Note: the PDK is modified. The flow below ran on ASAP7 with modified .lib files, in which the cells' delays, pin capacitances and power were randomly rescaled. The results are therefore not those of the original ASAP7. The other PDK files (.lef, .gds, wire RC) are unchanged.

**src/rtl/stages_definition_pkg.sv**
```systemverilog
// Shared types for the hazard controller: per-stage shadow entry and
// operand-forwarding select encoding.
package stages_definition_pkg;

    // Register addresses are zero-extended into a fixed-width slot so the
    // entry type stays parameter-free; REG_AW must not exceed this.
    localparam int REG_AW_MAX = 8;

    typedef struct packed {
        logic                  valid;
        logic [REG_AW_MAX-1:0] dst;
        logic                  wr;
        logic                  is_load;
    } stage_t;

    // fwd_sel value 0 reads the register file; value k bypasses from stage k.
    localparam int FWD_RF = 0;

    function automatic int fwd_w(input int nstage);
        return $clog2(nstage + 1);
    endfunction

endpackage

```
**src/rtl/pipe_hazard_ctrl_if.sv**
```systemverilog
// Decode-to-hazard-controller bundle: decoded instruction fields in,
// stall/flush/forward controls out.
interface pipe_hazard_ctrl_if #(
    parameter int NSTAGE = 3,
    parameter int REG_AW = 4,
    parameter int NSRC   = 2
);
    import stages_definition_pkg::*;
    localparam int FW = fwd_w(NSTAGE);

    logic                             dec_valid;
    logic [NSRC-1:0][REG_AW-1:0]      dec_src;
    logic [NSRC-1:0]                  dec_src_used;
    logic [REG_AW-1:0]                dec_dst;
    logic                             dec_wr;
    logic                             dec_is_load;
    logic                             branch_taken;
    logic                             stall_f;
    logic                             stall_d;
    logic                             flush_d;
    logic                             flush_e;
    logic [NSRC-1:0][FW-1:0]          fwd_sel;

    modport master (
        output dec_valid, dec_src, dec_src_used, dec_dst, dec_wr, dec_is_load, branch_taken,
        input  stall_f, stall_d, flush_d, flush_e, fwd_sel
    );

    modport slave (
        input  dec_valid, dec_src, dec_src_used, dec_dst, dec_wr, dec_is_load, branch_taken,
        output stall_f, stall_d, flush_d, flush_e, fwd_sel
    );
endinterface

```
**src/rtl/pipe_hazard_ctrl_hazard_match.sv**
```systemverilog
// Per-stage comparator: flags which decode sources hit this stage's
// destination, and which of those hits are pending load results.
module hazard_match
    import stages_definition_pkg::*;
#(
    parameter int NSRC   = 2,
    parameter int REG_AW = 4
) (
    input  stage_t                      entry,
    input  logic [NSRC-1:0][REG_AW-1:0] src,
    input  logic [NSRC-1:0]             src_used,
    output logic [NSRC-1:0]             match,
    output logic [NSRC-1:0]             load_match
);
    always_comb begin
        match      = '0;
        load_match = '0;
        for (int i = 0; i < NSRC; i++) begin
            match[i]      = entry.valid & entry.wr & src_used[i] &
                            (entry.dst == REG_AW_MAX'(src[i]));
            load_match[i] = match[i] & entry.is_load;
        end
    end
endmodule

```
**src/rtl/pipe_hazard_ctrl.sv**
```systemverilog
// In-order pipeline hazard controller: load-use stall, branch flush,
// youngest-writer forwarding and saturating event counters.
module pipe_hazard_ctrl
    import stages_definition_pkg::*;
#(
    parameter int NSTAGE   = 3,
    parameter int REG_AW   = 4,
    parameter int NSRC     = 2,
    parameter int LOAD_LAT = 2,
    parameter int CNT_W    = 16
) (
    input  logic                         clk,
    input  logic                         reset,
    input  logic                         halt,
    input  logic                         cnt_clr,
    pipe_hazard_ctrl_if.slave            bus,
    output logic [NSTAGE-1:0]            stage_valid,
    output logic [$clog2(NSTAGE+1)-1:0]  inflight,
    output logic [CNT_W-1:0]             stall_cnt,
    output logic [CNT_W-1:0]             flush_cnt
);
    localparam int FW = fwd_w(NSTAGE);
    localparam int CW = $clog2(NSTAGE + 1);

    stage_t [NSTAGE-1:0]           stg;
    logic   [NSTAGE-1:0][NSRC-1:0] m;
    logic   [NSTAGE-1:0][NSRC-1:0] lm;
    logic   [NSRC-1:0][FW-1:0]     sel;
    stage_t                        dec_entry;
    logic                          hazard, stall_hz, flush_ev, issue;

    for (genvar g = 0; g < NSTAGE; g++) begin : g_match
        hazard_match #(.NSRC(NSRC), .REG_AW(REG_AW)) u_match (
            .entry      (stg[g]),
            .src        (bus.dec_src),
            .src_used   (bus.dec_src_used),
            .match      (m[g]),
            .load_match (lm[g])
        );
    end

    // Only loads still short of LOAD_LAT are unforwardable.
    always_comb begin
        hazard = 1'b0;
        for (int k = 0; k < NSTAGE; k++)
            if (k + 1 < LOAD_LAT) hazard = hazard | (|lm[k]);
        hazard = hazard & bus.dec_valid;
    end

    // Scan oldest to youngest so the youngest eligible writer wins.
    always_comb begin
        sel = '0;
        for (int s = 0; s < NSRC; s++) begin
            sel[s] = FW'(FWD_RF);
            for (int k = NSTAGE - 1; k >= 0; k--)
                if (m[k][s] && (!stg[k].is_load || k + 1 >= LOAD_LAT))
                    sel[s] = FW'(k + 1);
        end
    end

    assign stall_hz    = hazard & ~bus.branch_taken & ~halt;
    assign flush_ev    = bus.branch_taken & ~halt;
    assign issue       = bus.dec_valid & ~hazard & ~bus.branch_taken & ~halt;
    assign bus.stall_f = halt | stall_hz;
    assign bus.stall_d = halt | stall_hz;
    assign bus.flush_d = flush_ev;
    assign bus.flush_e = flush_ev | stall_hz;
    assign bus.fwd_sel = sel;

    always_comb begin
        dec_entry = '0;
        if (issue) begin
            dec_entry.valid   = 1'b1;
            dec_entry.dst     = REG_AW_MAX'(bus.dec_dst);
            dec_entry.wr      = bus.dec_wr;
            dec_entry.is_load = bus.dec_is_load;
        end
    end

    always_ff @(posedge clk or negedge reset) begin
        if (!reset) begin
            stg <= '0;
        end else if (!halt) begin
            stg[0] <= dec_entry;
            for (int k = 1; k < NSTAGE; k++) stg[k] <= stg[k-1];
        end
    end

    // cnt_clr is honoured even while halted; halt only blocks increments.
    always_ff @(posedge clk or negedge reset) begin
        if (!reset) begin
            stall_cnt <= '0;
            flush_cnt <= '0;
        end else if (cnt_clr) begin
            stall_cnt <= '0;
            flush_cnt <= '0;
        end else begin
            if (stall_hz && stall_cnt != '1) stall_cnt <= stall_cnt + CNT_W'(1);
            if (flush_ev && flush_cnt != '1) flush_cnt <= flush_cnt + CNT_W'(1);
        end
    end

    always_comb begin
        inflight = '0;
        for (int k = 0; k < NSTAGE; k++) begin
            stage_valid[k] = stg[k].valid;
            inflight       = inflight + CW'(stg[k].valid);
        end
    end

endmodule
```
**src/flat_wrapper.sv**
```systemverilog
// flat-port wrapper written by rule: the top's interface ports become plain ports
module pipe_hazard_ctrl_flat import stages_definition_pkg::*;
#(
    parameter int NSTAGE   = 3,
    parameter int REG_AW   = 4,
    parameter int NSRC     = 2,
    parameter int LOAD_LAT = 2,
    parameter int CNT_W    = 16
)
  (clk, reset, halt, cnt_clr, stage_valid, inflight, stall_cnt, flush_cnt, bus_dec_valid, bus_dec_src, bus_dec_src_used, bus_dec_dst, bus_dec_wr, bus_dec_is_load, bus_branch_taken, bus_stall_f, bus_stall_d, bus_flush_d, bus_flush_e, bus_fwd_sel);
  pipe_hazard_ctrl_if #(.NSTAGE(NSTAGE), .REG_AW(REG_AW), .NSRC(NSRC)) bus_i ();
  input  logic clk;
  input  logic reset;
  input  logic halt;
  input  logic cnt_clr;
  output logic [NSTAGE-1:0] stage_valid;
  output logic [$clog2(NSTAGE+1)-1:0] inflight;
  output logic [CNT_W-1:0] stall_cnt;
  output logic [CNT_W-1:0] flush_cnt;
  input wire logic [$bits(bus_i.dec_valid)-1:0] bus_dec_valid;
  input wire logic [$bits(bus_i.dec_src)-1:0] bus_dec_src;
  input wire logic [$bits(bus_i.dec_src_used)-1:0] bus_dec_src_used;
  input wire logic [$bits(bus_i.dec_dst)-1:0] bus_dec_dst;
  input wire logic [$bits(bus_i.dec_wr)-1:0] bus_dec_wr;
  input wire logic [$bits(bus_i.dec_is_load)-1:0] bus_dec_is_load;
  input wire logic [$bits(bus_i.branch_taken)-1:0] bus_branch_taken;
  output wire logic [$bits(bus_i.stall_f)-1:0] bus_stall_f;
  output wire logic [$bits(bus_i.stall_d)-1:0] bus_stall_d;
  output wire logic [$bits(bus_i.flush_d)-1:0] bus_flush_d;
  output wire logic [$bits(bus_i.flush_e)-1:0] bus_flush_e;
  output wire logic [$bits(bus_i.fwd_sel)-1:0] bus_fwd_sel;
  assign bus_i.dec_valid = bus_dec_valid;
  assign bus_i.dec_src = bus_dec_src;
  assign bus_i.dec_src_used = bus_dec_src_used;
  assign bus_i.dec_dst = bus_dec_dst;
  assign bus_i.dec_wr = bus_dec_wr;
  assign bus_i.dec_is_load = bus_dec_is_load;
  assign bus_i.branch_taken = bus_branch_taken;
  assign bus_stall_f = bus_i.stall_f;
  assign bus_stall_d = bus_i.stall_d;
  assign bus_flush_d = bus_i.flush_d;
  assign bus_flush_e = bus_i.flush_e;
  assign bus_fwd_sel = bus_i.fwd_sel;
  pipe_hazard_ctrl #(.NSTAGE(NSTAGE), .REG_AW(REG_AW), .NSRC(NSRC), .LOAD_LAT(LOAD_LAT), .CNT_W(CNT_W)) u_core (.clk(clk), .reset(reset), .halt(halt), .cnt_clr(cnt_clr), .bus(bus_i), .stage_valid(stage_valid), .inflight(inflight), .stall_cnt(stall_cnt), .flush_cnt(flush_cnt));
endmodule
```
**config.mk**
```make
export PLATFORM = asap7
export DESIGN_NAME = pipe_hazard_ctrl_flat
export DESIGN_NICKNAME = d
export VERILOG_FILES = /design/src/rtl/stages_definition_pkg.sv /design/src/rtl/pipe_hazard_ctrl_if.sv /design/src/rtl/pipe_hazard_ctrl_hazard_match.sv /design/src/rtl/pipe_hazard_ctrl.sv /design/src/flat_wrapper.sv
export SDC_FILE = /design/constraint.sdc
export NUM_CORES = 1
export LEC_CHECK = 0
export ABC_AREA = 1
export BUFFER_PORTS_ARGS = -buffer_cell BUFx4_ASAP7_75t_R
export CORE_ASPECT_RATIO = 0.6
export CORE_MARGIN = 1.5
export CORE_UTILIZATION = 55
export CORNER = TC
export CTS_CLUSTER_SIZE = 10
export DETAILED_ROUTE_END_ITERATION = 6
export PLACE_DENSITY = 0.79
export SETUP_SLACK_MARGIN = 10.0
export SLEW_MARGIN = 10
export SYNTH_ARGS = -nofsm -noshare
export SYNTH_HDL_FRONTEND = slang
export SYNTH_SLANG_ARGS = --single-unit
export TC_NLDM_LIB_FILES = /design/modified/asap7sc7p5t_AO_RVT_TT_nldm_211120.lib /design/modified/asap7sc7p5t_INVBUF_RVT_TT_nldm_220122.lib /design/modified/asap7sc7p5t_OA_RVT_TT_nldm_211120.lib /design/modified/asap7sc7p5t_SIMPLE_RVT_TT_nldm_211120.lib /design/modified/asap7sc7p5t_SEQ_RVT_TT_nldm_220123.lib
```
**constraint.sdc**
```tcl
# times in ps, capacitances in fF
create_clock -name clk -period 290 [get_ports clk]
set_input_delay 58 -clock clk [delete_from_list [all_inputs] [get_ports clk]]
set_output_delay 58 -clock clk [all_outputs]
set_load 1 [all_outputs]
```
**asap7_excerpts/config.mk**
```make
# Some lines of asap7/config.mk
# The design's config.mk overrides what is set with ?=.
export DONT_USE_CELLS          = *x1p*_ASAP7* *xp*_ASAP7*
export DONT_USE_CELLS          += SDF* ICG*
export PLACE_DENSITY ?= 0.60
export MIN_ROUTING_LAYER       ?= M2
export MIN_CLK_ROUTING_LAYER   ?= M4
export MAX_ROUTING_LAYER       ?= M7
```
**asap7_excerpts/tech.lef**
```lef
# Some lines of asap7/lef/asap7_tech_1x_201209.lef
LAYER M2
  TYPE ROUTING ;
  DIRECTION HORIZONTAL ;
  WIDTH 0.018 ;
  PITCH 0.045 0.036 ;
END M2
LAYER M3
  TYPE ROUTING ;
  DIRECTION VERTICAL ;
  PITCH 0.036 ;
  WIDTH 0.018 ;
END M3
LAYER M4
  TYPE ROUTING ;
  DIRECTION HORIZONTAL ;
  PITCH 0.048 ;
  WIDTH 0.024 ;
END M4
LAYER M5
  TYPE ROUTING ;
  DIRECTION VERTICAL ;
  PITCH 0.048 ;
  WIDTH 0.024 ;
END M5
LAYER M6
  TYPE ROUTING ;
  DIRECTION HORIZONTAL ;
  PITCH 0.064 ;
  WIDTH 0.032 ;
END M6
LAYER M7
  TYPE ROUTING ;
  DIRECTION VERTICAL ;
  PITCH 0.064 ;
  WIDTH 0.032 ;
  TYPE ROUTING ;
  DIRECTION VERTICAL ;
END M7
# Some lines of asap7/lef/asap7sc7p5t_28_R_1x_220121a.lef
SITE asap7sc7p5t
  CLASS CORE ;
  SIZE 0.054 BY 0.270 ;
END asap7sc7p5t
```
**asap7_excerpts/setRC.tcl**
```tcl
# Some lines of asap7/setRC.tcl
# Resistance in kohm and capacitance in fF, per um of wire. Final timing uses extracted values instead.
set_layer_rc -layer M2 -resistance 4.62311E-02 -capacitance 1.84542E-01
set_layer_rc -layer M3 -resistance 3.63251E-02 -capacitance 1.53955E-01
set_layer_rc -layer M4 -resistance 2.03083E-02 -capacitance 1.89434E-01
set_layer_rc -layer M5 -resistance 1.93005E-02 -capacitance 1.71593E-01
set_layer_rc -layer M6 -resistance 1.18619E-02 -capacitance 1.76146E-01
set_layer_rc -layer M7 -resistance 1.25311E-02 -capacitance 1.47030E-01
set_wire_rc -signal -resistance 3.23151E-02 -capacitance 1.73323E-01
set_wire_rc -clock -resistance 5.13971E-02 -capacitance 1.44549E-01
```
**asap7_excerpts/modified/cells.lib**
```liberty
/* modified .lib: these are not the original PDK's values */
/* An excerpt, not the whole library; the values are the modified ones that the flow read. It holds,
   for a selection of cell families, the type with the most instances after synthesis (run 1). Some
   cells of the worst setup path after synthesis (run 1) are included. Some of that path's arcs have
   their delay table, with only the index points near the path's slews and loads. Where several
   tables fit an arc's edges, the slowest sets its delay; tables that set no delay on this path are
   left out. Further tables are examples, with their first few index points only. All files have the
   units and conditions of the first. Other cells, attributes and tables are omitted. */
/* /design/modified/asap7sc7p5t_AO_RVT_TT_nldm_211120.lib (modified) */
library (asap7sc7p5t_AO_RVT_TT_nldm_211120) {
  delay_model : table_lookup;
  capacitive_load_unit (1,ff);
  leakage_power_unit : "1pW";
  time_unit : "1ps";
  voltage_unit : "1V";
  nom_voltage : 0.7;
  lu_table_template (delay_template_7x7_x1) {
    variable_1 : input_net_transition;
    variable_2 : total_output_net_capacitance;
  }
  cell (AOI21x1_ASAP7_75t_R) {
    area : 0.11664;
    leakage_power () {
      value : 204.404;
    }
    pin (Y) {
      direction : output;
      function : "(!A1 * !B) + (!A2 * !B)";
      timing () {
        related_pin : "A2";
        timing_sense : negative_unate;
        timing_type : combinational;
        cell_rise (delay_template_7x7_x1) {
          index_1 ("10, 20, 40");
          index_2 ("2.88, 5.76, 11.52");
          values ( \
            "21.1015, 32.8431, 56.235", \
            "23.9581, 35.6944, 59.0831", \
            "29.2307, 41.2868, 64.6923" \
          );
        }
      }
    }
    pin (A1) {
      direction : input;
      capacitance : 1.15702;
    }
    pin (A2) {
      direction : input;
      capacitance : 1.00182;
    }
    pin (B) {
      direction : input;
      capacitance : 1.17974;
    }
  }
}
/* /design/modified/asap7sc7p5t_INVBUF_RVT_TT_nldm_220122.lib (modified) */
library (asap7sc7p5t_INVBUF_RVT_TT_nldm_211120) {
  lu_table_template (delay_template_7x7_x1) {
    variable_1 : input_net_transition;
    variable_2 : total_output_net_capacitance;
  }
  cell (BUFx2_ASAP7_75t_R) {
    area : 0.0729;
    leakage_power () {
      value : 128.24;
    }
    pin (Y) {
      direction : output;
      function : "A";
      timing () {
        related_pin : "A";
        timing_sense : positive_unate;
        timing_type : combinational;
        cell_rise (delay_template_7x7_x1) {
          index_1 ("20, 40");
          index_2 ("1.44, 2.88");
          values ( \
            "14.435, 16.5847", \
            "17.9589, 20.176" \
          );
        }
      }
    }
    pin (A) {
      direction : input;
      capacitance : 0.475508;
    }
  }
  cell (INVx1_ASAP7_75t_R) {
    area : 0.04374;
    leakage_power () {
      value : 54.7399;
    }
    pin (Y) {
      direction : output;
      function : "!A";
      timing () {
        related_pin : "A";
        timing_sense : negative_unate;
        timing_type : combinational;
        cell_rise (delay_template_7x7_x1) {
          index_1 ("5, 10, 20");
          index_2 ("0.72, 1.44, 2.88");
          values ( \
            "8.42672, 12.0063, 19.0021", \
            "10.6132, 14.1714, 21.1217", \
            "14.1437, 18.6277, 25.8208" \
          );
        }
      }
    }
    pin (A) {
      direction : input;
      capacitance : 0.60133;
    }
  }
}
/* /design/modified/asap7sc7p5t_OA_RVT_TT_nldm_211120.lib (modified) */
library (asap7sc7p5t_OA_RVT_TT_nldm_211120) {
  lu_table_template (delay_template_7x7_x1) {
    variable_1 : input_net_transition;
    variable_2 : total_output_net_capacitance;
  }
  cell (OAI21x1_ASAP7_75t_R) {
    area : 0.11664;
    leakage_power () {
      value : 231.14;
    }
    pin (Y) {
      direction : output;
      function : "(!A1 * !A2) + (!B)";
      timing () {
        related_pin : "A1";
        timing_sense : negative_unate;
        timing_type : combinational;
        cell_rise (delay_template_7x7_x1) {
          index_1 ("5, 10, 20");
          index_2 ("0.72, 1.44, 2.88");
          values ( \
            "11.4681, 14.6314, 20.9093", \
            "13.1519, 16.347, 22.6645", \
            "16.6447, 20.0055, 26.3451" \
          );
        }
      }
    }
    pin (A1) {
      direction : input;
      capacitance : 1.05678;
    }
    pin (A2) {
      direction : input;
      capacitance : 0.904872;
    }
    pin (B) {
      direction : input;
      capacitance : 1.18816;
    }
  }
}
/* /design/modified/asap7sc7p5t_SIMPLE_RVT_TT_nldm_211120.lib (modified) */
library (asap7sc7p5t_SIMPLE_RVT_TT_nldm_211120) {
  lu_table_template (delay_template_7x7_x1) {
    variable_1 : input_net_transition;
    variable_2 : total_output_net_capacitance;
  }
  power_lut_template (power_template_7x7_x1) {
    variable_1 : input_transition_time;
    variable_2 : total_output_net_capacitance;
  }
  cell (AND2x2_ASAP7_75t_R) {
    area : 0.08748;
    leakage_power () {
      value : 140.799;
    }
    pin (Y) {
      direction : output;
      function : "(A * B)";
      timing () {
        related_pin : "A";
        timing_sense : positive_unate;
        timing_type : combinational;
        cell_rise (delay_template_7x7_x1) {
          index_1 ("5, 10, 20");
          index_2 ("1.44, 2.88");
          values ( \
            "23.9384, 28.3526", \
            "25.4305, 29.8314", \
            "28.2745, 32.6678" \
          );
        }
      }
    }
    pin (A) {
      direction : input;
      capacitance : 0.367328;
    }
    pin (B) {
      direction : input;
      capacitance : 0.400005;
    }
  }
  cell (FAx1_ASAP7_75t_R) {
    area : 0.20412;
    leakage_power () {
      value : 360.721;
    }
    pin (CON) {
      direction : output;
      function : "(!A * !B) + (!A * !CI) + (!B * !CI)";
      timing () {
        related_pin : "A";
        timing_sense : negative_unate;
        timing_type : combinational;
        cell_rise (delay_template_7x7_x1) {
          index_1 ("5, 10, 20");
          index_2 ("0.72, 1.44, 2.88");
          values ( \
            "20.4008, 26.3852, 38.2888", \
            "22.1001, 28.1417, 40.0306", \
            "25.1408, 31.1748, 43.1111" \
          );
        }
      }
    }
    pin (SN) {
      direction : output;
      function : "(A * B * !CI) + (A * !B * CI) + (!A * B * CI) + (!A * !B * !CI)";
    }
    pin (A) {
      direction : input;
      capacitance : 1.46157;
    }
    pin (B) {
      direction : input;
      capacitance : 1.59737;
    }
    pin (CI) {
      direction : input;
      capacitance : 1.19557;
    }
  }
  cell (NAND2x1_ASAP7_75t_R) {
    area : 0.08748;
    leakage_power () {
      value : 75.7255;
    }
    pin (Y) {
      direction : output;
      function : "(!A) + (!B)";
      timing () {
        related_pin : "B";
        timing_sense : negative_unate;
        timing_type : combinational;
        cell_fall (delay_template_7x7_x1) {
          index_1 ("20, 40, 80");
          index_2 ("0.72, 1.44");
          values ( \
            "9.29638, 11.929", \
            "11.7424, 15.3783", \
            "14.5428, 19.463" \
          );
        }
      }
      internal_power () {
        related_pin : "B";
        rise_power (power_template_7x7_x1) {
          index_1 ("5, 10, 20");
          index_2 ("0.72, 1.44");
          values ( \
            "0.153177, 0.15927", \
            "0.147151, 0.151925", \
            "0.14119, 0.144822" \
          );
        }
      }
    }
    pin (A) {
      direction : input;
      capacitance : 1.00999;
    }
    pin (B) {
      direction : input;
      capacitance : 1.01014;
    }
  }
  cell (NOR2x1_ASAP7_75t_R) {
    area : 0.08748;
    leakage_power () {
      value : 141.969;
    }
    pin (Y) {
      direction : output;
      function : "(!A * !B)";
      timing () {
        related_pin : "A";
        timing_sense : negative_unate;
        timing_type : combinational;
        cell_rise (delay_template_7x7_x1) {
          index_1 ("5, 10");
          index_2 ("0.72, 1.44");
          values ( \
            "10.5406, 13.727", \
            "12.2483, 15.4599" \
          );
        }
      }
    }
    pin (A) {
      direction : input;
      capacitance : 0.851156;
    }
    pin (B) {
      direction : input;
      capacitance : 0.864603;
    }
  }
  cell (OR3x1_ASAP7_75t_R) {
    area : 0.08748;
    leakage_power () {
      value : 91.8714;
    }
    pin (Y) {
      direction : output;
      function : "(A) + (B) + (C)";
      timing () {
        related_pin : "B";
        timing_sense : positive_unate;
        timing_type : combinational;
        cell_fall (delay_template_7x7_x1) {
          index_1 ("10, 20");
          index_2 ("1.44, 2.88");
          values ( \
            "21.5447, 25.523", \
            "23.1506, 27.1267" \
          );
        }
      }
      internal_power () {
        related_pin : "C";
        rise_power (power_template_7x7_x1) {
          index_1 ("5, 10");
          index_2 ("0.72, 1.44");
          values ( \
            "0.0734148, 0.0764864", \
            "0.070708, 0.0737225" \
          );
        }
      }
    }
    pin (A) {
      direction : input;
      capacitance : 0.402226;
    }
    pin (B) {
      direction : input;
      capacitance : 0.376082;
    }
    pin (C) {
      direction : input;
      capacitance : 0.376277;
    }
  }
  cell (TIEHIx1_ASAP7_75t_R) {
    area : 0.04374;
    leakage_power () {
      value : 1.46431;
    }
    pin (H) {
      direction : output;
      function : "1";
    }
  }
  cell (XNOR2x2_ASAP7_75t_R) {
    area : 0.16038;
    pin (Y) {
      direction : output;
      function : "(A * B) + (!A * !B)";
      timing () {
        related_pin : "A";
        timing_sense : negative_unate;
        timing_type : combinational;
        when : "!B";
        cell_fall (delay_template_7x7_x1) {
          index_1 ("40, 80, 160");
          index_2 ("1.44, 2.88");
          values ( \
            "52.7044, 57.1214", \
            "60.6647, 65.065", \
            "71.8119, 76.2249" \
          );
        }
      }
    }
    pin (A) {
      direction : input;
      capacitance : 0.904569;
    }
    pin (B) {
      direction : input;
      capacitance : 0.874524;
    }
  }
  cell (XOR2x2_ASAP7_75t_R) {
    area : 0.16038;
    leakage_power () {
      value : 294.333;
    }
    pin (Y) {
      direction : output;
      function : "(A * !B) + (!A * B)";
    }
    pin (A) {
      direction : input;
      capacitance : 0.856378;
    }
    pin (B) {
      direction : input;
      capacitance : 0.903989;
    }
  }
}
/* /design/modified/asap7sc7p5t_SEQ_RVT_TT_nldm_220123.lib (modified) */
library (asap7sc7p5t_SEQ_RVT_TT_nldm_220123) {
  lu_table_template (delay_template_7x7) {
    variable_1 : input_net_transition;
    variable_2 : total_output_net_capacitance;
  }
  power_lut_template (passive_power_template_7x1) {
    variable_1 : input_transition_time;
  }
  cell (DFFASRHQNx1_ASAP7_75t_R) {
    area : 0.37908;
    leakage_power () {
      value : 271.242;
    }
    pin (QN) {
      direction : output;
      function : "IQN";
      timing () {
        related_pin : "CLK";
        timing_sense : non_unate;
        timing_type : rising_edge;
        cell_rise (delay_template_7x7) {
          index_1 ("5, 10");
          index_2 ("2.88, 5.76, 11.52");
          values ( \
            "65.6516, 79.8998, 104.421", \
            "67.3977, 81.6468, 106.168" \
          );
        }
      }
    }
    pin (CLK) {
      direction : input;
      capacitance : 0.41198;
      internal_power () {
        when : "(!D * !RESETN * !SETN * !QN)";
        rise_power (passive_power_template_7x1) {
          index_1 ("5, 10");
          values ( \
            "0.285705, 0.282596" \
          );
        }
      }
    }
    pin (D) {
      direction : input;
      capacitance : 0.499894;
    }
    pin (RESETN) {
      direction : input;
      capacitance : 0.658413;
    }
    pin (SETN) {
      direction : input;
      capacitance : 0.960711;
    }
    ff (IQN,IQNN) {
      clear : "!SETN";
      clocked_on : "CLK";
      next_state : "!D";
      preset : "!RESETN";
    }
  }
}
```
Results with the modified .lib:
The excerpt's cells in the synthesized netlist (run 1)
- cells by type (cell type ; count ; area of all instances (um^2)):
    INVx1 ; 65 ; 2.843
    NAND2x1 ; 59 ; 5.161
    DFFASRHQNx1 ; 51 ; 19.333
    OR3x1 ; 33 ; 2.887
    AOI21x1 ; 18 ; 2.100
    NOR2x1 ; 18 ; 1.575
    BUFx2 ; 16 ; 1.166
    XOR2x2 ; 14 ; 2.245
    OAI21x1 ; 13 ; 1.516
    XNOR2x2 ; 10 ; 1.604
    AND2x2 ; 4 ; 0.350
    FAx1 ; 1 ; 0.204
    TIEHIx1 ; 1 ; 0.044
    types not in the excerpt (17) ; 117 ; 14.828
    total ; 420 ; 55.856

Cell delays on the worst setup path before layout (run 1)
No wires, ideal clock.
- path type: register to output
- launch clock arrival: 0.0 ps
- arcs (cell type ; pins ; edges ; slew at the input (ps) ; fanout ; load capacitance (fF) ; cell delay (ps)):
    DFFASRHQNx1 ; CLK -> QN ; rise -> rise ; 0.0 ; 5 ; 3.99 ; 69.4
    XNOR2x2 ; A -> Y ; rise -> fall ; 49.1 ; 2 ; 0.76 ; 52.4
    OR3x1 ; B -> Y ; fall -> fall ; 12.5 ; 2 ; 2.01 ; 23.5
    AOI21x1 ; A2 -> Y ; fall -> rise ; 13.7 ; 3 ; 4.10 ; 27.1
    NAND2x1 ; B -> Y ; rise -> fall ; 44.6 ; 3 ; 1.37 ; 15.5
    BUFx3 ; A -> Y ; fall -> fall ; 18.2 ; 10 ; 5.22 ; 17.3
    NAND2x1 ; B -> Y ; fall -> rise ; 10.6 ; 2 ; 1.48 ; 12.3
    BUFx2 ; A -> Y ; rise -> rise ; 20.2 ; 1 ; 1.00 ; 13.8
- arrival: 231.4 ps
- data required time: 232.0 ps
- slack: 0.6 ps

Results with the modified .lib:
==> qor.yml, run 1 <==
outcome:
  outcome: "finished with violations"
  violations: "negative setup slack"
logic_synthesis:
  ys_ff_latch: 51
  synth_compound_area_frac: 0.1232
  synth_xor_area_frac: 0.06891
  synthTopCellsByCount: "INVx1, NAND2x1, DFFASRHQNx1, OR3x1"
  synth-adder-area-share: 0.003654
  yosysTopAreaCell: "DFFASRHQNx1"
  synthTopCellsByArea: "DFFASRHQNx1, NAND2x1, NAND3x2"
  synth_area_sq_um: 55.86
  synthArstFlopShare: 1.000
  ys.flop_type: "DFFASRHQNx1"
  ys_warn_count: 1
  synth_top_area_frac: 0.3461
  yosys.area_share.simple: 0.3555
  synth_most_common_cell: "INVx1"
  yosysSeqAreaShare: 0.3461
  syn_inst: 420
  synth_area_per_cell_sq_um: 0.1330
  synth_comb_area_leader: "simple AND/OR/NAND/NOR gates"
  yosysUniqueCellTypes: 30
worst_setup_path:
  cp-startpoint: "u_core.stg[24]"
  regToRegSetupSlack_ps: 14
  crit_fanout: 3
  required_ps: 232
  critPathKind: "reg2out"
  critPathCaptureType: "output port"
  worstRegToRegCells: 10
  critPathArrivalTime_ps: 254
  critPathLaunchType: "flop"
  r2r_start: "u_core.stg[5]"
  r2r_end: "u_core.stall_cnt[4]"
placed_design:
  dp_slack_ps: 13.50
  numPortBuffers: 66
  gp_congestion: 0.5878
  dpl_cell_area_sq_um: 66.31
  dp_hpwl_microns: 876.5
route:
  drt_wl_total_mm: 1.115
  drtPass1Iterations: 4
  drc: 0
  viasPerCell: 6.633
  drt_first_iter_violations: 110
  ant_nets: 0
  wire_per_inst_microns: 1.825
  dr_total_vias: 4053
sta:
  relSlewSlack: 0.5953
  final-max-slew-violation-count: 0
  tightest_slew_ps: 129.5
  grt_setup_unrepaired: "yes"
  period_needed_ps: 311.9
  setup_viol: 6
  fin_worst_skew_ps: 3.048
  period_share: 1.076
  hold_viol: 0
  clock.fmax_mhz: 3206
  fin_ws_ps: -21.95
final_layout:
  drive_above_1_share: 0.3532
  synthToLayoutAreaGrowth_pct: 23.52
  postLayoutCoreUtil: 0.7042
  diodes: 0
  layout.nets: 578
  final_area_sq_um: 68.99
pwr:
  p_leak_nw: 63.20
  vdd.ir_drop.worst_mv: 2.488
  power_density_nw_per_um2: 5141
  totalPowerFinal_w: 0.0003547
floorplanning:
  rows: 28
  coreArea_sq_um: 97.98
  ios: 67
  die_h_microns: 10.81
  die_area_sq_um: 173.0
  die_w_microns: 16.01
  start_util: 0.5701
job:
  max_cap_viol_count: 0
global_routing:
  grt_max_degree: 52
  grt_usage: 0.08050
  grt_overflow_total: 0
  grt_pass1_wl_mm: 1.809
  grt_pass1_vias: 3666
clock_tree:
  cts-buffers-inserted: 5
  cts_sinks: 51
  insertion_delay_ps: 37
  cts_tree: "done"
  htreeDepth: 2
  root_buffer: "BUFx4"
  clk_pin_slew_ps: 18
  cts.path.max_buffers: 2
min_path:
  hold_class: "in2async"
[flip-flops by register name, indices dropped and copies added (netlist names)]
| name | flops |
|---|---|
| u_core.stage_valid | 3 |
| u_core.flush_cnt | 16 |
| u_core.stg | 16 |
| u_core.stall_cnt | 16 |
[critical path, cell delays in order, from the launching register on]
cell and delay (ps):
DFFASRHQNx1 72, XOR2x2 49, AND4x1 37, NAND2x1 12, INVx1 13, AO21x1 22, BUFx4f 12
[kinds of logic after synthesis]
kind of cell,Yosys count
flip-flops,51
AO/OA/AOI/OAI,61
AND/OR/NAND/NOR,184
other,1
XOR/XNOR,24
buffers and inverters,98
adder cells (fa/ha/maj),1
[repair_timing]
action                     CTS  global route
pin swaps                   13             8
hold buffers                 0             0
setup endpoints to repair    8             8
gates resized for setup     16             6
setup buffers               12             2
[area by class of cell]
cell class                      count  area [sq um]
Fill cell                         539         28.99
Inverter                           73         3.441
Tap cell                           56         1.633
Timing Repair Buffer              103         10.37
Clock inverter                      1       0.07290
Sequential cell                    51         19.33
Tie cell                           51         2.231
Multi-Input combinational cell    270         31.08
Clock buffer                        6        0.8311
[where the power goes]
part | switching, W | internal (W)
clock network | 0.0000637 | 0.0000551
registers | 0.00000403 | 0.000142
logic | 0.0000496 | 0.0000401
[routing by layer]
layer,GRT usage,vias up,wire length [microns]
M1,-,1537,-
M2,0.2077,2193,445
M3,0.1429,276,497
M4,0.02319,47,133
M5,0.01804,0,39
M6,0,0,0
M7,0,-,0
[through the flow]
step,std cells,hold slack [ps],TNS [ps]
floorplan,470,36.63,0
global placement,590,58.37,0
detailed placement,590,59.24,0
CTS,609,24.09,-87.98
global route,611,18.98,-128.5
finish,611,13.20,-90.57
[worst max path at each step]
stage                     endpoint  slack (ps)  cells past startpoint
floorplan              bus_stall_f           7                      7
global placement    bus_fwd_sel[3]          17                      6
detailed placement     bus_flush_e          13                      9
CTS                 bus_fwd_sel[3]         -20                      6
global route        bus_fwd_sel[3]         -26                      6
finish              bus_fwd_sel[2]         -22                      6
[placed cells by master, fill, tap and decap left out, types with 2 or more instances in the layout]
cell type / n
AND2x2: 4
AO21x1: 16
AO22x1: 6
AOI21x1: 18
BUFx3: 33
BUFx4: 64
BUFx4f: 3
BUFx5: 2
BUFx6f: 6
DFFASRHQNx1: 51
INVx1: 62
INVx2: 6
INVx3: 5
NAND2x1: 55
NAND2x2: 14
NAND3x1: 8
NAND3x2: 11
NOR2x1: 17
OA21x2: 2
OAI21x1: 13
OAI22x1: 6
OR2x2: 19
OR3x1: 33
OR4x1: 19
OR5x1: 2
TIEHIx1: 51
XNOR2x2: 10
XOR2x2: 14
Note: power is estimated with default switching activity, not from simulation.
==> inputs of run 2 (changes only) <==
- CORE_UTILIZATION: 55 -> 49
- PLACE_DENSITY: 0.79 -> 0.72
Results with the modified .lib:
==> run 2 against run 1 <==
  * The flow still finishes with violations (negative setup slack)
  * Worst hold slack improved by 3.3 ps
  * Via count is 1.1% lower
  * Sequential share of layout area grew 0.25 points
  * Flip-flop and latch count stayed put
  * Critical path type unchanged
  * Final area decreased by 0.89%
  * Combinational power shrank 4.7%
  * Critical path depth unchanged
  * Sequential power is essentially flat
==> qor.yml, run 2 (same netlist as run 1, synthesis figures left out) <==
worst_setup_path:
  r2r_end: "u_core.stall_cnt[0]"  # was u_core.stall_cnt[4]
  cp-startpoint: "u_core.stg[27]"  # was u_core.stg[24]
  crit_fanout: 3  # unchanged
  worstRegToRegCells: 8  # was 10
  regToRegSetupSlack_ps: 28  # was 14 ps
  crit_end: "bus_fwd_sel[3]"  # was bus_fwd_sel[2]
  critPathLaunchType: "flop"  # unchanged
  critPathArrivalTime_ps: 255  # was 254 ps
  r2r_start: "u_core.stall_cnt[12]"  # was u_core.stg[5]
  required_ps: 232  # about the same
  critPathCaptureType: "output port"  # unchanged
  critPathKind: "reg2out"  # unchanged
final_layout:
  synthToLayoutAreaGrowth_pct: 22.42  # was 23.52%
  n_fill_cell: 630  # was 539
  most-common-layout-cells: "INVx1, BUFx4, NAND2x1"  # was BUFx4, INVx1, NAND2x1
  drive_above_1_share: 0.3460  # was 0.3532
  seqCellArea_sq_um: 19.33  # unchanged
  postLayoutCoreUtil: 0.6131  # was 0.7042
  layout.nets: 575  # was 578
  reg_top3: "u_core.flush_cnt: 16 flops, u_core.stall_cnt: 16 flops, u_core.stg: 16 flops"  # unchanged
  diodes: 0  # unchanged
  multi_input_area_sq_um: 31.03  # was 31.08 sq um
route:
  drtPass1Iterations: 3  # was 4
  drt_first_iter_violations: 100  # was 110
  drt-m2-wl_microns: 463  # was 445 microns
  dr_wl_m4_microns: 118  # was 133 microns
  viasPerCell: 6.552  # was 6.633
  drt_wl_total_mm: 1.131  # was 1.115 mm
  m3_length_microns: 511  # was 497 microns
  ant_nets: 0  # unchanged
  wire_per_inst_microns: 1.848  # was 1.825 microns
  drc: 0  # unchanged
  dr_total_vias: 4010  # was 4053
clock_tree:
  cts_hold_buf: 0  # unchanged
  cts_tree: "done"  # unchanged
  htreeDepth: 2  # unchanged
  cts_sinks: 51  # unchanged
  root_buffer: "BUFx4"  # unchanged
  cts-buffers-inserted: 5  # unchanged
  insertion_delay_ps: 37  # about the same
  clk_pin_slew_ps: 17  # was 18 ps
  cts.path.max_buffers: 2  # unchanged
sta:
  setup_viol: 6  # unchanged
  fin_ws_ps: -23.23  # was -21.95 ps
  fin_worst_skew_ps: 2.386  # was 3.048 ps
  relSlewSlack: 0.6637  # was 0.5953
  period_share: 1.080  # was 1.076
  hold_viol: 0  # unchanged
  clock.fmax_mhz: 3193  # was 3206 MHz
  period_needed_ps: 313.2  # was 311.9 ps
  tns_ps: -78.60  # was -90.57 ps
  grt_setup_unrepaired: "yes"  # unchanged
  final-max-slew-violation-count: 0  # unchanged
  tightest_slew_ps: 107.6  # was 129.5 ps
pwr:
  p_leak_nw: 61.97  # was 63.20 nW
  vdd.ir_drop.worst_mv: 1.934  # was 2.488 mV
  power_density_nw_per_um2: 4818  # was 5141 nW/um^2
placed_design:
  dp_hpwl_microns: 884.6  # was 876.5 microns
  numPortBuffers: 66  # unchanged
  gp_congestion: 0.5799  # was 0.5878
global_routing:
  grt_usage: 0.07565  # was 0.08050
  grt_pass1_vias: 3802  # was 3666
  grt_pass1_wl_mm: 1.846  # was 1.809 mm
  grt_max_degree: 52  # unchanged
  grt_overflow_total: 0  # unchanged
floorplanning:
  rows: 30  # was 28
  die_w_microns: 16.78  # was 16.01 microns
  start_util: 0.5008  # was 0.5701
  die_h_microns: 11.27  # was 10.81 microns
  coreArea_sq_um: 111.5  # was 97.98 sq um
  ios: 67  # unchanged
  die_area_sq_um: 189.1  # was 173.0 sq um
job:
  max_cap_viol_count: 0  # unchanged
outcome:
  outcome: "finished with violations"  # unchanged
  violations: "negative setup slack"  # unchanged
min_path:
  hold_class: "in2async"  # unchanged
## run 2: cell count changes in the layout (fill, tap and decap cells not counted), sizes merged
cell | previous run | this run
BUF | 109 | 106
## run 2: repair_timing
item	4_1_cts	5_1_grt
endpoints found under the setup margin	8	8
gates resized for setup	13	2
pin swaps	19	14
setup buffers	13	1
## run 2: final cells by class
type,instances,area share
Multi-Input combinational cell,270,0.4537
Sequential cell,51,0.2827
Timing Repair Buffer,100,0.1458
Inverter,73,0.04989
Tie cell,51,0.03262
Tap cell,60,0.02559
Clock buffer,6,0.008529
Clock inverter,1,0.001066
## run 2: critical path, stage by stage (launching register included)
cell and delay, ps:
DFFASRHQNx1 70, XOR2x2 48, AND4x1 43, NAND2x1 12, AO21x1 23, INVx1 12, BUFx4f 11
## run 2: how the worst min path moves through the flow
| stage | end | slack (ps) | cells after the start |
|---|---|---|---|
| 2_1_floorplan | u_core.flush_cnt[0] | 37 | 0 |
| 3_3_place_gp | u_core.stg[2] | 59 | 1 |
| 3_5_place_dp | u_core.stg[2] | 60 | 1 |
| 4_1_cts | u_core.stage_valid[2] | 22 | 1 |
| 5_1_grt | u_core.stage_valid[2] | 19 | 1 |
| 6_report | u_core.stage_valid[2] | 16 | 1 |
## run 2: power by group
part	switching (W)	internal (W)
logic	0.0000473	0.0000383
registers	0.00000644	0.000142
clock network	0.0000596	0.0000356
## run 2: per-layer routing
metal	global-route usage	vias up	share of wire
M1	-	1532	-
M2	0.1899	2177	0.41
M3	0.1385	248	0.45
M4	0.02435	53	0.10
M5	0.01667	0	0.034
M6	0	0	0
M7	0	-	0
## run 2: per-stage QoR
step           hold WS (ps)  instance area, sq um   power, W  cells  setup WS (ps)
2_1_floorplan         36.63                 58.12  0.0002041    470          6.756
3_3_place_gp          58.54                 66.16  0.0002313    591          15.21
3_5_place_dp          59.93                 66.16  0.0002319    591          12.93
4_1_cts               22.47                 68.28  0.0003314    611         -21.80
5_1_grt               18.66                 68.38  0.0003440    612         -29.79
6_report              16.46                 68.38  0.0003295    612         -23.23
==> inputs of run 3 (changes only) <==
- CAP_MARGIN: default -> 15
- CORE_UTILIZATION: 49 -> 58
- PLACE_DENSITY: 0.72 -> 0.82
- REMOVE_ABC_BUFFERS: default -> 1
Results with the modified .lib:
==> run 3 against run 2 <==
  * The run still ends with negative setup slack unresolved
  * Global-route usage rose by 1.1 points
  * Worst hold slack improved by 1.0 ps
  * Non-clock buffer count rose by 6
  * Core utilization rose by 14 points
  * Power rose by 2.6%
  * Combinational power rose by 7.7%
  * Final cell count rose by 0.16%
  * Critical path depth did not move
  * Count of clock-buffer cells in the layout did not move
  * Largest power group unchanged
==> qor.yml, run 3 (same netlist as run 1, synthesis figures left out) <==
route:
  drtPass1Iterations: 4  # was 3
  viasPerCell: 6.569  # was 6.552
  drt_first_iter_violations: 118  # was 100
  dr_total_vias: 4027  # was 4010
  wire_per_inst_microns: 1.892  # was 1.848 microns
  drt_wl_total_mm: 1.160  # was 1.131 mm
  drc: 0  # unchanged
  ant_nets: 0  # unchanged
worst_setup_path:
  worstRegToRegCells: 11  # was 8
  critPathArrivalTime_ps: 243  # was 255 ps
  critPathCaptureType: "output port"  # unchanged
  critical_path_depth: 6  # unchanged
  critPathKind: "reg2out"  # unchanged
  required_ps: 232  # about the same
  crit_fanout: 2  # was 3
  critPathTopFamily: "flip-flops"  # unchanged
  crit_buf_inv: 2  # unchanged
  cp_slowest_cell: "DFFASRHQNx1"  # unchanged
  slowest_delay_ps: 65  # was 70 ps
  path_cells: "XOR2x2 > AND4x1 > NAND2x1 > AO21x1 > INVx1 > BUFx4f"  # unchanged
  critPathLaunchType: "flop"  # unchanged
clock_tree:
  cts_tree: "done"  # unchanged
  cts.path.max_buffers: 2  # unchanged
  root_buffer: "BUFx4"  # unchanged
  clk_pin_slew_ps: 17  # about the same
  cts_sinks: 51  # unchanged
  insertion_delay_ps: 37  # about the same
  cts-buffers-inserted: 5  # unchanged
  htreeDepth: 2  # unchanged
pwr:
  p_leak_nw: 63.08  # was 61.97 nW
  vdd.ir_drop.worst_mv: 1.852  # was 1.934 mV
  power_density_nw_per_um2: 4901  # was 4818 nW/um^2
sta:
  period_needed_ps: 301.3  # was 313.2 ps
  setup_viol: 6  # unchanged
  grt_setup_unrepaired: "yes"  # unchanged
  fin_worst_skew_ps: 2.908  # was 2.386 ps
  period_share: 1.039  # was 1.080
  clock.fmax_mhz: 3318  # was 3193 MHz
  relSlewSlack: 0.6886  # was 0.6637
  hold_viol: 0  # unchanged
  tightest_slew_ps: 99.64  # was 107.6 ps
  fin_ws_ps: -11.35  # was -23.23 ps
  final-max-slew-violation-count: 0  # unchanged
global_routing:
  grt_usage: 0.08679  # was 0.07565
  grt_max_degree: 52  # unchanged
  grt_overflow_total: 0  # unchanged
  grt_pass1_vias: 3725  # was 3802
  grt_pass1_wl_mm: 1.883  # was 1.846 mm
job:
  max_cap_viol_count: 0  # unchanged
placed_design:
  dp_hpwl_microns: 871.9  # was 884.6 microns
  dpl.cell_count: 582  # was 591
  dpl_cell_area_sq_um: 65.73  # was 66.16 sq um
  dp_slack_ps: 18.85  # was 12.93 ps
  numPortBuffers: 66  # unchanged
  gp_congestion: 0.5636  # was 0.5799
final_layout:
  multi_input_area_sq_um: 31.14  # was 31.03 sq um
  final_area_sq_um: 68.98  # was 68.38 sq um
  final_common_cell: "BUFx4"
  synthToLayoutAreaGrowth_pct: 23.49  # was 22.42%
  n_fill_cell: 501  # was 630
  seqCellArea_sq_um: 19.33  # unchanged
  diodes: 0  # unchanged
  fin_cells: 613  # was 612
  layout.nets: 581  # was 575
  drive_above_1_share: 0.3614  # was 0.3460
  most-common-layout-cells: "BUFx4, INVx1, NAND2x1"  # was INVx1, BUFx4, NAND2x1
  reg_top3: "u_core.flush_cnt: 16 flops, u_core.stall_cnt: 16 flops, u_core.stg: 16 flops"  # unchanged
floorplanning:
  ios: 67  # unchanged
  coreArea_sq_um: 92.12  # was 111.5 sq um
  rows: 27  # was 30
  die_h_microns: 10.60  # was 11.27 microns
  die_w_microns: 15.67  # was 16.78 microns
  die_area_sq_um: 166.1  # was 189.1 sq um
  start_util: 0.6064  # was 0.5008
min_path:
  hold_class: "in2async"  # unchanged
outcome:
  violations: "negative setup slack"  # unchanged
  outcome: "finished with violations"  # unchanged
-- run 3: cell count changes in the layout (fill, tap and decap cells not counted) --
cell,change
INVx3,+2
BUFx3,+5
INVx1,-2
NAND2x1,-2
NAND2x2,+2
BUFx4,+1
INVx2,+1
-- run 3: timing repair --
action,in CTS,in global routing
pin swaps,24,13
hold buffers,0,0
cloned,0,0
setup endpoints to repair,8,8
hold endpoints to repair,0,0
resized for setup,13,6
setup buffers,20,3
-- run 3: power by group --
group / internal, W / switching [W]
sequential: 0.000142 / 0.00000522
combinational: 0.0000416 / 0.0000505
clock: 0.0000366 / 0.0000619
total: 0.000220 / 0.000118
-- run 3: cell type report --
cell class,count,area share
Tap cell,54,0.02283
Timing Repair Buffer,106,0.1524
Clock inverter,2,0.002114
Clock buffer,6,0.008455
Multi-Input combinational cell,270,0.4515
Tie cell,51,0.03234
Inverter,73,0.05010
Sequential cell,51,0.2803
-- run 3: final timing paths --
kind	start	end	slack, ps
worst max register to register	u_core.stg[3]	u_core.stall_cnt[6]	29
worst max-delay path	u_core.stg[24]	bus_fwd_sel[3]	-11
worst min-delay path	reset	u_core.stage_valid[2]	17
worst min register to register	u_core.stall_cnt[15]	u_core.stall_cnt[15]	63
max in group asynchronous	reset	u_core.stall_cnt[6]	236
min in group clk	bus_dec_dst[2]	u_core.stg[4]	39
-- run 3: stage by stage --
step                hold WS (ps)  total power [W]  setup TNS, ps  utilization
global route               19.68        0.0003500         -98.71       0.7488
floorplan                  36.63        0.0001952         -690.6            -
detailed placement         62.79        0.0002323              0       0.7135
finish                     17.46        0.0003380         -55.59       0.7488
CTS                        24.15        0.0003380         -53.56       0.7437
global placement           61.28        0.0002315              0       0.7135
-- run 3: per-layer routing --
| metal | vias up | global-route usage | routed length (microns) |
|---|---|---|---|
| M7 | - | 0 | 0 |
| M6 | 0 | 0 | 0 |
| M5 | 0 | 0.01543 | 29 |
| M4 | 43 | 0.03135 | 151 |
| M3 | 273 | 0.1578 | 519 |
| M2 | 2168 | 0.2185 | 459 |
| M1 | 1543 | - | - |
